$ cat src/rtl/ppu_vram_pkg.sv
// Shared types, register selects and address helpers for the PPU VRAM access port.
package ppu_vram_pkg;

    typedef enum logic [1:0] {StIdle, StFetch, StWrite} state_e;
    typedef enum logic [1:0] {TgtChr, TgtNt, TgtPal} target_e;

    localparam logic [2:0] REG_STATUS = 3'd2;
    localparam logic [2:0] REG_ADDR   = 3'd6;
    localparam logic [2:0] REG_DATA   = 3'd7;

    localparam logic [13:0] PAL_BASE      = 14'h3F00;
    localparam logic [13:0] NT_BASE       = 14'h2000;
    // Palette reads fill the buffer from the nametable byte hidden underneath ($3Fxx -> $2Fxx).
    localparam logic [13:0] PAL_NT_OFFSET = 14'h1000;

    function automatic logic [10:0] nt_fold(input logic [13:0] v, input logic mirror_v);
        return {(mirror_v ? v[10] : v[11]), v[9:0]};
    endfunction

    function automatic target_e addr_target(input logic [13:0] v);
        if (v < NT_BASE) begin
            return TgtChr;
        end
        if (v >= PAL_BASE) begin
            return TgtPal;
        end
        return TgtNt;
    endfunction

endpackage

$ cat src/rtl/ppu_vram_port_palette_ram.sv
// 32x6 palette RAM: synchronous write, asynchronous read, backdrop mirrors folded internally.
module ppu_palette_ram (
    input  logic       clk,
    input  logic       we,
    input  logic [4:0] addr,
    input  logic [5:0] wdata,
    output logic [5:0] rdata
);

    logic [5:0] mem [32];
    logic [4:0] idx;

    // $10/$14/$18/$1C share storage with $00/$04/$08/$0C.
    always_comb begin
        idx = addr;
        if (addr[4] && (addr[1:0] == 2'b00)) begin
            idx[4] = 1'b0;
        end
    end

    always_ff @(posedge clk) begin
        if (we) begin
            mem[idx] <= wdata;
        end
    end

    assign rdata = mem[idx];

endmodule

$ cat src/rtl/ppu_vram_port.sv
// CPU-side PPUADDR/PPUDATA protocol engine driving CIRAM, the CHR bus and the palette RAM.
module ppu_vram_port
    import ppu_vram_pkg::*;
#(
    parameter int unsigned AW = 14,
    parameter int unsigned CW = 11
) (
    input  logic          clk,
    input  logic          reset_n,
    input  logic          cpu_cs,
    input  logic          cpu_rw,
    input  logic [2:0]    cpu_addr,
    input  logic [7:0]    cpu_din,
    output logic [7:0]    cpu_dout,
    output logic          cpu_ack,
    output logic          busy,
    input  logic          inc32,
    input  logic          mirror_v,
    output logic [CW-1:0] ciram_addr,
    output logic          ciram_we,
    output logic [7:0]    ciram_din,
    input  logic [7:0]    ciram_dout,
    output logic [12:0]   chr_addr,
    output logic          chr_we,
    output logic [7:0]    chr_din,
    input  logic [7:0]    chr_dout
);

    state_e        state_q, state_d;
    logic [AW-1:0] v_q, v_d;
    logic [AW-1:0] t_q, t_d;
    logic          w_toggle_q, w_toggle_d;
    logic [7:0]    rd_buf_q, rd_buf_d;
    logic [7:0]    wdata_q, wdata_d;
    logic          inc32_q, inc32_d;
    logic          fetch_chr_q, fetch_chr_d;
    logic [7:0]    cpu_dout_q, cpu_dout_d;
    logic          cpu_ack_q, cpu_ack_d;
    logic          ciram_we_q, ciram_we_d;
    logic          chr_we_q, chr_we_d;
    logic [CW-1:0] ciram_addr_q, ciram_addr_d;
    logic [12:0]   chr_addr_q, chr_addr_d;

    logic          pal_we;
    logic [5:0]    pal_rdata;
    logic [AW-1:0] inc;
    target_e       tgt;

    assign inc = inc32_q ? AW'(32) : AW'(1);
    assign tgt = addr_target(v_q);

    ppu_palette_ram u_palette (
        .clk   (clk),
        .we    (pal_we),
        .addr  (v_q[4:0]),
        .wdata (wdata_q[5:0]),
        .rdata (pal_rdata)
    );

    always_comb begin
        state_d      = state_q;
        v_d          = v_q;
        t_d          = t_q;
        w_toggle_d   = w_toggle_q;
        rd_buf_d     = rd_buf_q;
        wdata_d      = wdata_q;
        inc32_d      = inc32_q;
        fetch_chr_d  = fetch_chr_q;
        cpu_dout_d   = cpu_dout_q;
        ciram_addr_d = ciram_addr_q;
        chr_addr_d   = chr_addr_q;
        cpu_ack_d    = 1'b0;
        ciram_we_d   = 1'b0;
        chr_we_d     = 1'b0;
        pal_we       = 1'b0;

        unique case (state_q)
            StIdle: begin
                if (cpu_cs) begin
                    cpu_ack_d = 1'b1;
                    case (cpu_addr)
                        REG_STATUS: begin
                            if (cpu_rw) begin
                                w_toggle_d = 1'b0;
                            end
                        end
                        REG_ADDR: begin
                            if (!cpu_rw) begin
                                if (!w_toggle_q) begin
                                    t_d[13:8]  = cpu_din[5:0];
                                    w_toggle_d = 1'b1;
                                end else begin
                                    t_d[7:0]   = cpu_din;
                                    v_d        = {t_q[13:8], cpu_din};
                                    w_toggle_d = 1'b0;
                                end
                            end
                        end
                        REG_DATA: begin
                            cpu_ack_d = 1'b0;
                            inc32_d   = inc32;
                            wdata_d   = cpu_din;
                            if (!cpu_rw) begin
                                state_d = StWrite;
                                if (tgt == TgtChr) begin
                                    chr_we_d   = 1'b1;
                                    chr_addr_d = v_q[12:0];
                                end else if (tgt == TgtNt) begin
                                    ciram_we_d   = 1'b1;
                                    ciram_addr_d = nt_fold(v_q, mirror_v);
                                end
                            end else begin
                                state_d = StFetch;
                                if (tgt == TgtPal) begin
                                    cpu_dout_d   = {2'b00, pal_rdata};
                                    fetch_chr_d  = 1'b0;
                                    ciram_addr_d = nt_fold(v_q - PAL_NT_OFFSET, mirror_v);
                                end else if (tgt == TgtChr) begin
                                    cpu_dout_d  = rd_buf_q;
                                    fetch_chr_d = 1'b1;
                                    chr_addr_d  = v_q[12:0];
                                end else begin
                                    cpu_dout_d   = rd_buf_q;
                                    fetch_chr_d  = 1'b0;
                                    ciram_addr_d = nt_fold(v_q, mirror_v);
                                end
                            end
                        end
                        default: ;
                    endcase
                end
            end
            StWrite: begin
                pal_we    = (tgt == TgtPal);
                v_d       = v_q + inc;
                state_d   = StIdle;
                cpu_ack_d = 1'b1;
            end
            StFetch: begin
                rd_buf_d  = fetch_chr_q ? chr_dout : ciram_dout;
                v_d       = v_q + inc;
                state_d   = StIdle;
                cpu_ack_d = 1'b1;
            end
            default: state_d = StIdle;
        endcase
    end

    always_ff @(posedge clk or negedge reset_n) begin
        if (!reset_n) begin
            state_q      <= StIdle;
            v_q          <= '0;
            t_q          <= '0;
            w_toggle_q   <= 1'b0;
            rd_buf_q     <= '0;
            wdata_q      <= '0;
            inc32_q      <= 1'b0;
            fetch_chr_q  <= 1'b0;
            cpu_dout_q   <= '0;
            cpu_ack_q    <= 1'b0;
            ciram_we_q   <= 1'b0;
            chr_we_q     <= 1'b0;
            ciram_addr_q <= '0;
            chr_addr_q   <= '0;
        end else begin
            state_q      <= state_d;
            v_q          <= v_d;
            t_q          <= t_d;
            w_toggle_q   <= w_toggle_d;
            rd_buf_q     <= rd_buf_d;
            wdata_q      <= wdata_d;
            inc32_q      <= inc32_d;
            fetch_chr_q  <= fetch_chr_d;
            cpu_dout_q   <= cpu_dout_d;
            cpu_ack_q    <= cpu_ack_d;
            ciram_we_q   <= ciram_we_d;
            chr_we_q     <= chr_we_d;
            ciram_addr_q <= ciram_addr_d;
            chr_addr_q   <= chr_addr_d;
        end
    end

    assign busy       = (state_q != StIdle);
    assign cpu_dout   = cpu_dout_q;
    assign cpu_ack    = cpu_ack_q;
    assign ciram_we   = ciram_we_q;
    assign ciram_addr = ciram_addr_q;
    assign ciram_din  = wdata_q;
    assign chr_we     = chr_we_q;
    assign chr_addr   = chr_addr_q;
    assign chr_din    = wdata_q;

endmodule

$ cat config.mk
export PLATFORM = ihp-sg13g2
export DESIGN_NAME = ppu_vram_port
export DESIGN_NICKNAME = d
export VERILOG_FILES = /design/src/rtl/ppu_vram_pkg.sv /design/src/rtl/ppu_vram_port_palette_ram.sv /design/src/rtl/ppu_vram_port.sv
export SDC_FILE = /design/constraint.sdc
export NUM_CORES = 1
export LEC_CHECK = 0
export ABC_AREA = 1
export BUFFER_PORTS_ARGS = -buffer_cell sg13g2_buf_2
export CORE_UTILIZATION = 35
export CTS_CLUSTER_SIZE = 6
export DETAILED_ROUTE_END_ITERATION = 7
export PLACE_DENSITY_LB_ADDON = 0.2
export SETUP_SLACK_MARGIN = 0.2
export SLEW_MARGIN = 10
export SYNTH_ARGS = -nofsm -noshare
export SYNTH_HDL_FRONTEND = slang
export SYNTH_SLANG_ARGS = --single-unit
$ cat constraint.sdc
create_clock -name clk -period 3.65 [get_ports clk]
set_input_delay 0.1825 -clock clk [delete_from_list [all_inputs] [get_ports clk]]
set_output_delay 0.1825 -clock clk [all_outputs]
set_load 0.01 [all_outputs]
==> results of run 1 <==
## stage by stage
step | util, % | instance area (um^2) | std cells | hold slack [ns]
5_1_grt | 42.71 | 24460 | 1509 | 0.02817
2_1_floorplan | - | 21570 | 1361 | 0.2676
3_5_place_dp | 38.52 | 22060 | 1451 | 0.2801
4_1_cts | 42.71 | 24460 | 1509 | 0.02495
3_3_place_gp | 38.52 | 22060 | 1451 | 0.2767
6_report | 42.71 | 24460 | 1509 | 0.05379
## where the power goes
part | internal, uW | switching [uW] | total, uW
registers | 3960 | 112 | 4070
logic | 261 | 611 | 872
clock network | 2080 | 906 | 2990
## cells in the final DEF (no fill, tap or decap), types with 2 or more instances in the layout
| cell | instances |
|---|---|
| a21o_1 | 5 |
| a21oi_1 | 65 |
| a22oi_1 | 81 |
| and2_1 | 5 |
| buf_1 | 107 |
| buf_16 | 48 |
| buf_2 | 85 |
| buf_8 | 9 |
| dfrbpq_1 | 244 |
| inv_1 | 52 |
| inv_2 | 4 |
| mux2_1 | 9 |
| nand2_1 | 276 |
| nand2_2 | 34 |
| nand2b_1 | 5 |
| nand3_1 | 18 |
| nand4_1 | 6 |
| nor2_1 | 28 |
| nor2_2 | 4 |
| nor2b_1 | 2 |
| nor3_1 | 10 |
| nor3_2 | 3 |
| nor4_1 | 3 |
| o21ai_1 | 227 |
| tiehi | 168 |
| xnor2_1 | 3 |
## sequential cells by signal, summed over array words and instances, names as in the netlist, 2 cells and up
| register | flops |
|---|---|
| u_palette.mem | 168 |
| cpu_dout | 8 |
| t_q | 6 |
| chr_din | 8 |
| chr_addr | 13 |
| rd_buf_q | 8 |
| ciram_addr | 11 |
| state_q | 2 |
| v_q | 14 |
## worst reg2reg max path, stage by stage (launching register included)
cell	delay (ns)
dfrbpq_1	0.25
inv_1	0.13
nor2_1	0.37
buf_1	0.23
and2_1	0.40
nand2_2	0.19
buf_1	0.20
o21ai_1	0.12
## layer usage
layer | wire, um | track usage (%) | vias to the layer above
Metal5 | 6 | 0 | -
Metal1 | - | - | 4694
Metal4 | 1092 | 0.07914 | 2
Metal2 | 21040 | 16.53 | 4153
Metal3 | 21300 | 13.20 | 135
## area by class of cell
type,count,area (um^2),share of cell area (%)
clock buffer,57,2390,9.771
timing repair buffer,192,1548,6.328
clock inverter,1,7.258,0.02968
multi-input combinational,791,7024,28.72
inverter,56,315.7,1.291
sequential,244,11950,48.88
tie,168,1219,4.986
## path summary, 6_finish.rpt
kind,from,slack (ns),to,cells past startpoint
worst min register to register,ciram_addr[4],0.29,ciram_addr[4],2
min in group asynchronous,reset_n,0.10,chr_addr[2],1
worst min-delay path,chr_dout[7],0.05,rd_buf_q[7],3
max in group asynchronous,reset_n,2.57,w_toggle_q,5
worst max-delay path,v_q[0],1.62,u_palette.mem[17][3],7
worst max register to register,v_q[0],1.62,u_palette.mem[17][3],7
## cell families after synthesis
kind of cell | synth area share (%)
AOI/OAI and AO/OA | 17.78
xor gates and xnor gates | 0.2852
buffers and inverters | 6.756
DFF | 58.72
muxes | 0.8022
other | 0.03565
and+or+nand+nor | 15.62
==> qor.yml, run 1 <==
global_routing:
  overflow: 0
  track_usage_pct: 7.386
  grt_pass1_vias: 9176
  grt_pass1_wl_mm: 65.03
  grt_max_degree: 9
  antenna_found_initial: 0
critical_path:
  crit_buf_inv: 3
  path_max_fanout: 8
  worst_setup_path_start_kind: "register"
  required_ns: 3.83
  crit_type: "reg2reg"
  cpMostUsedCell: "buf_1"
  cp_data_arrival_time_ns: 2.20
  slowest_stage: "and2_1"
  crit_path_max_incr_delay_ns: 0.39
  timing.critical_path.cells: "inv_1, nor2_1, buf_1, and2_1, nand2_2, buf_1, o21ai_1"
  worst_path_dominant_cell_family: "simple AND/OR/NAND/NOR gates"
  critPathCaptureType: "register"
floorplan:
  fp.dieH_um: 276.2
  tap_cells: 0
  start_util_pct: 35.55
  fp.dieW_um: 276.2
  rows: 63
  die-area_um2: 76280
  ioPinCount: 85
  core_area_um2: 57270
sta:
  rsz0062_at_grt: "false"
  fin_crit_ns: 2.027
  post-route-period-util_pct: 55.54
  worst_slew_pin_slew_ns: 0.4577
  fin_skew_ns: 0.009625
  drv_fanout: 0
  setup_tns_ns: 0
  timing_hold_violations_final: 0
  fmax_ghz: 0.4933
  slew_viol_final: 0
  setup_viol: 0
  slew_headroom_pct: 81.75
  setup_ws_ns: 1.623
status:
  status: "finished clean"
synth:
  synthTopCellsByArea: "dfrbpq_1, o21ai_1, nand2_1, a22oi_1, a21oi_1"
  netlist_area_um2: 20360
  syn_area_per_cell_um2: 17.05
  synth_most_common_cell: "nand2_1"
  synth_commonest_cells: "nand2_1, dfrbpq_1, o21ai_1"
  netlist-cell-type-count: 34
  synth_top_area_share_pct: 58.72
  ys_seq_area_share_pct: 58.72
  synth_flop_cell: "dfrbpq_1"
  yosys_warnings: 2
  synth_area_leader_cell: "dfrbpq_1"
  ys_ff_latch: 244
  syn_inst: 1194
place:
  dp_hpwl_mm: 33.11
  pre_cts_slack_ns: 1.625
  place_congestion: 0.4713
  io_buffer_count: 84
route:
  detail-route-antenna-nets: 0
  vias: 8984
  routed_wl_mm: 43.44
  post_drt_wl_per_cell_um: 28.79
  via_per_inst: 5.954
  drt-pass1-iter-count: 4
  drc: 0
  drt_iter0_markers: 417
cts:
  post-cts-setup-buffers: 0
  cts_sinks: 244
  cts_root_buf: "buf_8"
  cts_tree: "done"
  cts_buffer_depth: 3
  cts-buffers-inserted: 50
  clkTransAtPathRegs_ns: 0.02
  ctsHoldBuffers: 0
  htreeDepth: 3
  cts-resized-gates: 0
  clock_latency_ns: 0.32
finish:
  syn_to_final_growth_pct: 20.12
  nFillCells: 3486
  nNetsFinal: 1536
  diodes: 0
  drive_gt1_share_pct: 12.66
power_and_ir_drop:
  finalPower_uw: 7932
  leakage_uw: 2.180
  pwr_density_cell_nw_per_um2: 324.3
  peakVddDrop_mv: 16.29
min_path:
  min_path_type: "in2reg"
run:
  maxCapViolations: 0
(Power assumes the default switching activity.)
==> run 2, diff against run 1 <==
--- a/config.mk
+++ b/config.mk
@@ -5,7 +5,7 @@
 export SDC_FILE = /design/constraint.sdc
 export NUM_CORES = 1
 export LEC_CHECK = 0
-export ABC_AREA = 1
+export ABC_AREA = 0
 export BUFFER_PORTS_ARGS = -buffer_cell sg13g2_buf_2
 export CORE_UTILIZATION = 35
 export CTS_CLUSTER_SIZE = 6
==> constraint.sdc (replaced) <==
create_clock -name clk -period 1.83 [get_ports clk]
set_input_delay 0.0915 -clock clk [delete_from_list [all_inputs] [get_ports clk]]
set_output_delay 0.0915 -clock clk [all_outputs]
set_load 0.01 [all_outputs]
==> run 2 against run 1 <==
Net effect: sequential cell count stayed put; synthesized cell count is 21% lower; clock skew is 0.0016 ns higher; cell area is 7.2% higher; total power is 110% higher; die area is 3.0% higher; synthesized area is 3.4% higher; via count is 12% lower; count of clock-buffer cells in the layout stayed put; fmax is 32% higher; critical endpoint is now cpu_dout[0]; largest cell class unchanged.
==> qor.yml, run 2 <==
global_routing:
  overflow: 0  # unchanged
  antenna_found_initial: 0  # unchanged
  grt_pass1_wl_mm: 62.12  # -4.5%
  grt_max_degree: 9  # unchanged
  track_usage_pct: 6.933  # -0.45 points
  grt_pass1_vias: 8539  # -6.9%
place:
  place_congestion: 0.4451  # -5.6%
  io_buffer_count: 84  # unchanged
  dp_hpwl_mm: 31.47  # -5.0%
  placed_area_um2: 23140  # +4.9%
floorplan:
  core_area_um2: 59220  # +3.4%
  tap_cells: 0  # unchanged
  rows: 64  # +1.6%
  fp.dieH_um: 280.3  # +1.5%
  fp.dieW_um: 280.3  # +1.5%
  start_util_pct: 35.56  # about the same
  ioPinCount: 85  # unchanged
  die-area_um2: 78570  # +3.0%
power_and_ir_drop:
  leakage_uw: 2.243  # +2.9%
  comb_power_share_pct: 14.1  # +3.1 points
  switching_share_pct: 20.38  # -0.17 points
  peakVddDrop_mv: 16.82  # +3.2%
  clockPowerShare_pct: 36.2  # -1.4 points
  p_int_uw: 13130  # +110%
  seq_power_share_pct: 49.7  # -1.7 points
  p_sw_uw: 3361  # +110%
  pwr_density_cell_nw_per_um2: 629.1  # +94%
finish:
  nNetsFinal: 1340  # -13%
  final_cell_area_um2: 26220  # +7.2%
  multi_input_area_um2: 8237  # +17%
  final_common_cell: "dfrbpq_1"
  largest_reg_flops: 168  # unchanged
  seqCellArea_um2: 11960  # about the same
  most-common-layout-cells: "dfrbpq_1, mux2_1, tiehi, buf_2, buf_1"
  nFillCells: 3425  # -1.7%
  syn_to_final_growth_pct: 24.49
  drive_gt1_share_pct: 17.06  # +4.4 points
  regMostFlops: "u_palette.mem"
  diodes: 0  # unchanged
route:
  metal3RoutedLength_mm: 20.20  # -5.2%
  wl_metal4_mm: 1.026  # -6.0%
  vias: 7914  # -12%
  via_per_inst: 6.027  # +1.2%
  post_drt_wl_per_cell_um: 32.00  # +11%
  routed_wl_mm: 42.01  # -3.3%
  drt-pass1-iter-count: 4  # unchanged
  drc: 0  # unchanged
  detail-route-antenna-nets: 0  # unchanged
  drt_iter0_markers: 396  # -5.0%
  wl_metal2_mm: 20.78  # -1.2%
cts:
  clock_latency_ns: 0.32  # about the same
  cts-buffers-inserted: 50  # unchanged
  clkTransAtPathRegs_ns: 0.02  # about the same
  cts_buffer_depth: 3  # unchanged
  htreeDepth: 3  # unchanged
  cts_root_buf: "buf_8"
  cts_sinks: 244  # unchanged
  cts_tree: "done"
min_path:
  min_path_type: "in2reg"
synth:
  synth_comb_area_leader: "multiplexers"
  synth_commonest_cells: "dfrbpq_1, mux2_1, buf_1"
  netlist_area_um2: 21060  # +3.4%
  yosys_warnings: 2  # unchanged
  syn_area_per_cell_um2: 22.24  # +30%
  synth_flop_cell: "dfrbpq_1"
  synthTopCellsByArea: "dfrbpq_1, mux2_1, mux4_1, buf_1, o21ai_1"
  syn_inst: 947  # -21%
  synth-simple-area-share_pct: 9.090  # -6.5 points
  ys_ff_latch: 244  # unchanged
  muxShareOfSynthArea_pct: 23.88  # +23 points
  netlist-cell-type-count: 35  # +2.9%
  synth_most_common_cell: "dfrbpq_1"
  ys_seq_area_share_pct: 56.76  # -2.0 points
  synth_area_leader_cell: "dfrbpq_1"
  synth-compound-area-share_pct: 5.779  # -12 points
  synth_top_area_share_pct: 56.76  # -2.0 points
  yosys.area_share.xor_xnor_pct: 0  # -0.29 points
sta:
  setup_viol: 0  # unchanged
  worst_hold_slack_ns: 0.02287  # -0.03093 ns
  worst_slew_pin_slew_ns: 0.4080  # -0.04963 ns
  rsz0062_at_grt: "true"
  fin_crit_ns: 1.540  # -0.4867 ns
  fin_skew_ns: 0.01127  # +0.001646 ns
  setup_tns_ns: 0  # unchanged
  drv_fanout: 0  # unchanged
  slew_headroom_pct: 83.73  # +2.0 points
  timing_hold_violations_final: 0  # unchanged
  post-route-period-util_pct: 84.18  # +29 points
  fmax_ghz: 0.6492  # +32%
  slew_viol_final: 0  # unchanged
critical_path:
  required_ns: 2.02  # -1.81 ns
  cp_data_arrival_time_ns: 1.73  # -0.47 ns
  critPathCaptureType: "register"
  crit_type: "reg2reg"
  path_max_fanout: 8  # unchanged
  worst_setup_path_start_kind: "register"
status:
  status: "finished clean"
run:
  maxCapViolations: 0  # unchanged
run 2: per-layer routing:
layer	share of wire [%]	global-route usage, %	vias up
Metal4	2.4	0.02193	0
Metal3	48	12.07	101
Metal2	49	15.96	3667
Metal5	0	0	-
Metal1	-	-	4146
run 2: path summary, 6_finish.rpt:
kind | from | end | slack (ns) | cells past startpoint
setup / recovery | v_q[1] | cpu_dout[0] | 0.29 | 8
min in group asynchronous | reset_n | ciram_addr[2] | 0.37 | 2
hold reg to reg | rd_buf_q[7] | cpu_dout[7] | 0.29 | 2
hold / removal | chr_dout[5] | rd_buf_q[5] | 0.02 | 3
setup reg to reg | v_q[1] | cpu_dout[0] | 0.29 | 8
max in group asynchronous | reset_n | chr_din[5] | 0.89 | 4
run 2: power by group through the flow:
stage               sequential [uW]  combinational [uW]  clock, uW
floorplan                      8170                1470          0
global placement               8250                2300          0
CTS                            8200                2330       6020
finish                         8190                2330       5970
detailed placement             8250                2300          0
global route                   8260                2550       6220
run 2: what timing repair did:
item / in CTS / in global routing
endpoints found under the setup margin: 71 / 172
endpoints found under the hold margin: 28 / 0
setup buffers: 13 / 4
gates resized for setup: 2 / 22
pin swaps: 3 / 6
hold buffers: 17 / 0
run 2: kinds of logic after synthesis:
| family | Yosys count |
|---|---|
| flip-flops | 244 |
| AND/OR/NAND/NOR | 209 |
| multiplexers | 253 |
| other | 1 |
| buffers and inverters | 116 |
| AO/OA/AOI/OAI | 124 |
run 2: stage by stage:
step	instances	setup slack [ns]	utilization, %	power [uW]
4_1_cts	1309	0.1976	44.03	16550
3_3_place_gp	1221	0.1380	39.08	10550
2_1_floorplan	1114	0.3940	-	9645
6_report	1313	0.2895	44.27	16500
5_1_grt	1313	0.1655	44.27	17020
3_5_place_dp	1221	0.1540	39.08	10550
run 2: layout make-up:
type / instances / share of cell area (%)
clock buffer: 57 / 9.114
clock inverter: 1 / 0.02768
inverter: 20 / 0.4291
multi-input combinational: 586 / 31.42
sequential: 244 / 45.61
tie: 168 / 4.651
timing repair buffer: 237 / 8.754
run 2: critical path, stage by stage, from the launching register on:
cell	delay, ns
dfrbpq_1	0.24
buf_2	0.19
buf_2	0.16
buf_1	0.15
nor2_1	0.06
o21ai_1	0.11
nand4_1	0.21
a21o_1	0.21
a22oi_1	0.08
==> run 3, diff against run 2 <==
==> constraint.sdc (replaced) <==
create_clock -name clk -period 1.6 [get_ports clk]
set_input_delay 0.08 -clock clk [delete_from_list [all_inputs] [get_ports clk]]
set_output_delay 0.08 -clock clk [all_outputs]
set_load 0.01 [all_outputs]
==> run 3 against run 2 <==
Net effect: total power grew 16%; register-to-register slack lost 0.12 ns; fmax increased by 8.0%; first-iteration DRC count decreased by 6.6%; die area unchanged; highest routed layer unchanged.
==> qor.yml, run 3 (synthesis gave the netlist of run 2 again) <==
floorplan:
  die-area_um2: 78570  # unchanged
  rows: 64  # unchanged
  core_area_um2: 59220  # unchanged
  tap_cells: 0  # unchanged
  fp.dieH_um: 280.3  # unchanged
  ioPinCount: 85  # unchanged
  start_util_pct: 35.56  # unchanged
  fp.dieW_um: 280.3  # unchanged
route:
  top_layer_used: "Metal4"
  wl_metal4_mm: 1.256  # +22%
  drt-pass1-iter-count: 6  # +2
  metal3RoutedLength_mm: 20.37  # +0.84%
  wl_metal2_mm: 20.91  # +0.60%
  drc: 0  # unchanged
  drt_iter0_markers: 370  # -6.6%
  routed_wl_mm: 42.54  # +1.2%
  via_per_inst: 5.911  # -1.9%
  vias: 8116  # +2.6%
  post_drt_wl_per_cell_um: 30.98  # -3.2%
  detail-route-antenna-nets: 0  # unchanged
sta:
  fin_crit_ns: 1.427  # -0.1134 ns
  post-route-period-util_pct: 89.19  # +5.0 points
  slew_viol_final: 0  # unchanged
  slew_headroom_pct: 86.96  # +3.2 points
  setup_viol: 0  # unchanged
  rsz0062_at_grt: "true"
  fin_skew_ns: 0.007210  # -0.004062 ns
  worst_slew_pin_slew_ns: 0.3270  # -0.08109 ns
  fmax_ghz: 0.7008  # +8.0%
  setup_tns_ns: 0  # unchanged
  timing_hold_violations_final: 0  # unchanged
  drv_fanout: 0  # unchanged
global_routing:
  antenna_found_initial: 0  # unchanged
  grt_max_degree: 9  # unchanged
  grt_pass1_vias: 8753  # +2.5%
  grt_pass1_wl_mm: 62.88  # +1.2%
  overflow: 0  # unchanged
  track_usage_pct: 6.983  # +0.050 points
critical_path:
  r2r_setup_slack_ns: 0.17  # -0.12 ns
  crit_buf_inv: 1  # -2
  crit_type: "reg2reg"
  r2r_end: "u_palette.mem[4][3]"
  worst_setup_path_start_kind: "register"
  reg2reg_depth: 7  # -1
  timing.critical_path.cells: "and3_1, nand4_1, or2_2, nor3_2, buf_8, nand2_2, mux2_1"
  slowest_stage: "or2_2"
  worstReg2RegStart: "v_q[10]"
  required_ns: 1.79  # -0.23 ns
  critPathCaptureType: "register"
  crit_path_max_incr_delay_ns: 0.26  # +0.02 ns
  cp_data_arrival_time_ns: 1.62  # -0.11 ns
  worst_path_dominant_cell_family: "simple AND/OR/NAND/NOR gates"
  path_max_fanout: 6  # -2
finish:
  regMostFlops: "u_palette.mem"
  final_common_cell: "dfrbpq_1"
  largest_reg_flops: 168  # unchanged
  syn_to_final_growth_pct: 28.80
  most-common-layout-cells: "dfrbpq_1, mux2_1, tiehi, buf_1, buf_2"
  final_core_util_pct: 45.80  # +1.5 points
  drive_gt1_share_pct: 19.88  # +2.8 points
  final_cell_area_um2: 27130  # +3.5%
  nNetsFinal: 1400  # +4.5%
  diodes: 0  # unchanged
place:
  placed_area_um2: 23630  # +2.1%
  io_buffer_count: 84  # unchanged
  place_congestion: 0.4469  # +0.40%
  dp_hpwl_mm: 31.89  # +1.3%
power_and_ir_drop:
  pwr_density_cell_nw_per_um2: 703.4  # +12%
  peakVddDrop_mv: 8.706  # -48%
  leakage_uw: 2.203  # -1.8%
cts:
  cts_buffer_depth: 3  # unchanged
  clkTransAtPathRegs_ns: 0.02  # about the same
  htreeDepth: 3  # unchanged
  cts-buffers-inserted: 50  # unchanged
  cts_root_buf: "buf_8"
  cts_sinks: 244  # unchanged
  clock_latency_ns: 0.32  # about the same
  cts_tree: "done"
min_path:
  min-delay-start: "chr_dout[1]"
  min_to: "rd_buf_q[1]"
  min_path_type: "in2reg"
  holdPathStages: 3  # unchanged
status:
  status: "finished clean"
run:
  maxCapViolations: 0  # unchanged
## run 3: changes by cell type in the layout (fill, tap and decap cells not counted), sizes merged
| cell | delta |
|---|---|
| buf | +58 |
| dlygate4sd3 | +2 |
## run 3: metal layers
layer	vias up	GRT usage, %
Metal1	4272	-
Metal2	3731	15.91
Metal3	113	12.12
Metal4	0	0.2358
Metal5	-	0
## run 3: worst max path at each step
stage                     startpoint                   end  slack, ns  cells after the start
final                        v_q[10]   u_palette.mem[4][3]       0.17                      7
after global routing          v_q[9]  u_palette.mem[12][2]       0.10                      7
after CTS                     v_q[0]           cpu_dout[4]       0.17                      8
after detailed placement      v_q[0]           cpu_dout[4]     -0.007                      8
after global placement        v_q[0]           cpu_dout[4]      -0.01                      8
after floorplan               v_q[8]   u_palette.mem[8][0]       0.18                     10
## run 3: power by group
part / internal, uW / total [uW] / switching (uW)
registers: 9050 / 9380 / 327
clock network: 4740 / 6810 / 2070
logic: 1410 / 2890 / 1480
total: 15200 / 19100 / 3880
## run 3: area by class of cell
cell class | instances | area [um^2]
Fill cell | 3365 | 32100
Clock inverter | 1 | 7.258
Tie cell | 168 | 1219
Timing Repair Buffer | 297 | 3123
Inverter | 20 | 116.1
Sequential cell | 244 | 11960
Multi-Input combinational cell | 586 | 8312
Clock buffer | 57 | 2390
## run 3: repair_timing
item | in CTS | in global routing
hold endpoints to repair | 32 | 0
pin swaps | 11 | 18
setup buffers | 11 | 23
setup endpoints to repair | 158 | 187
hold buffers | 19 | 0
gates resized for setup | 22 | 52
## run 3: worst reg2reg max path: stages (launching register included)
cell      delay [ns]
dfrbpq_1        0.17
and3_1          0.14
nand4_1         0.17
or2_2           0.26
nor3_2          0.13
buf_8           0.12
nand2_2         0.14
mux2_1          0.18
## run 3: stage by stage
step | setup WS [ns] | cells | total power [uW] | hold WS, ns
after floorplan | 0.1755 | 1114 | 11030 | 0.1770
after global placement | -0.01042 | 1262 | 12150 | 0.2645
after detailed placement | -0.006520 | 1262 | 12160 | 0.2692
after CTS | 0.1694 | 1350 | 19050 | 0.004439
after global routing | 0.1031 | 1373 | 19720 | 0.0007531
final | 0.1730 | 1373 | 19080 | 0.02585
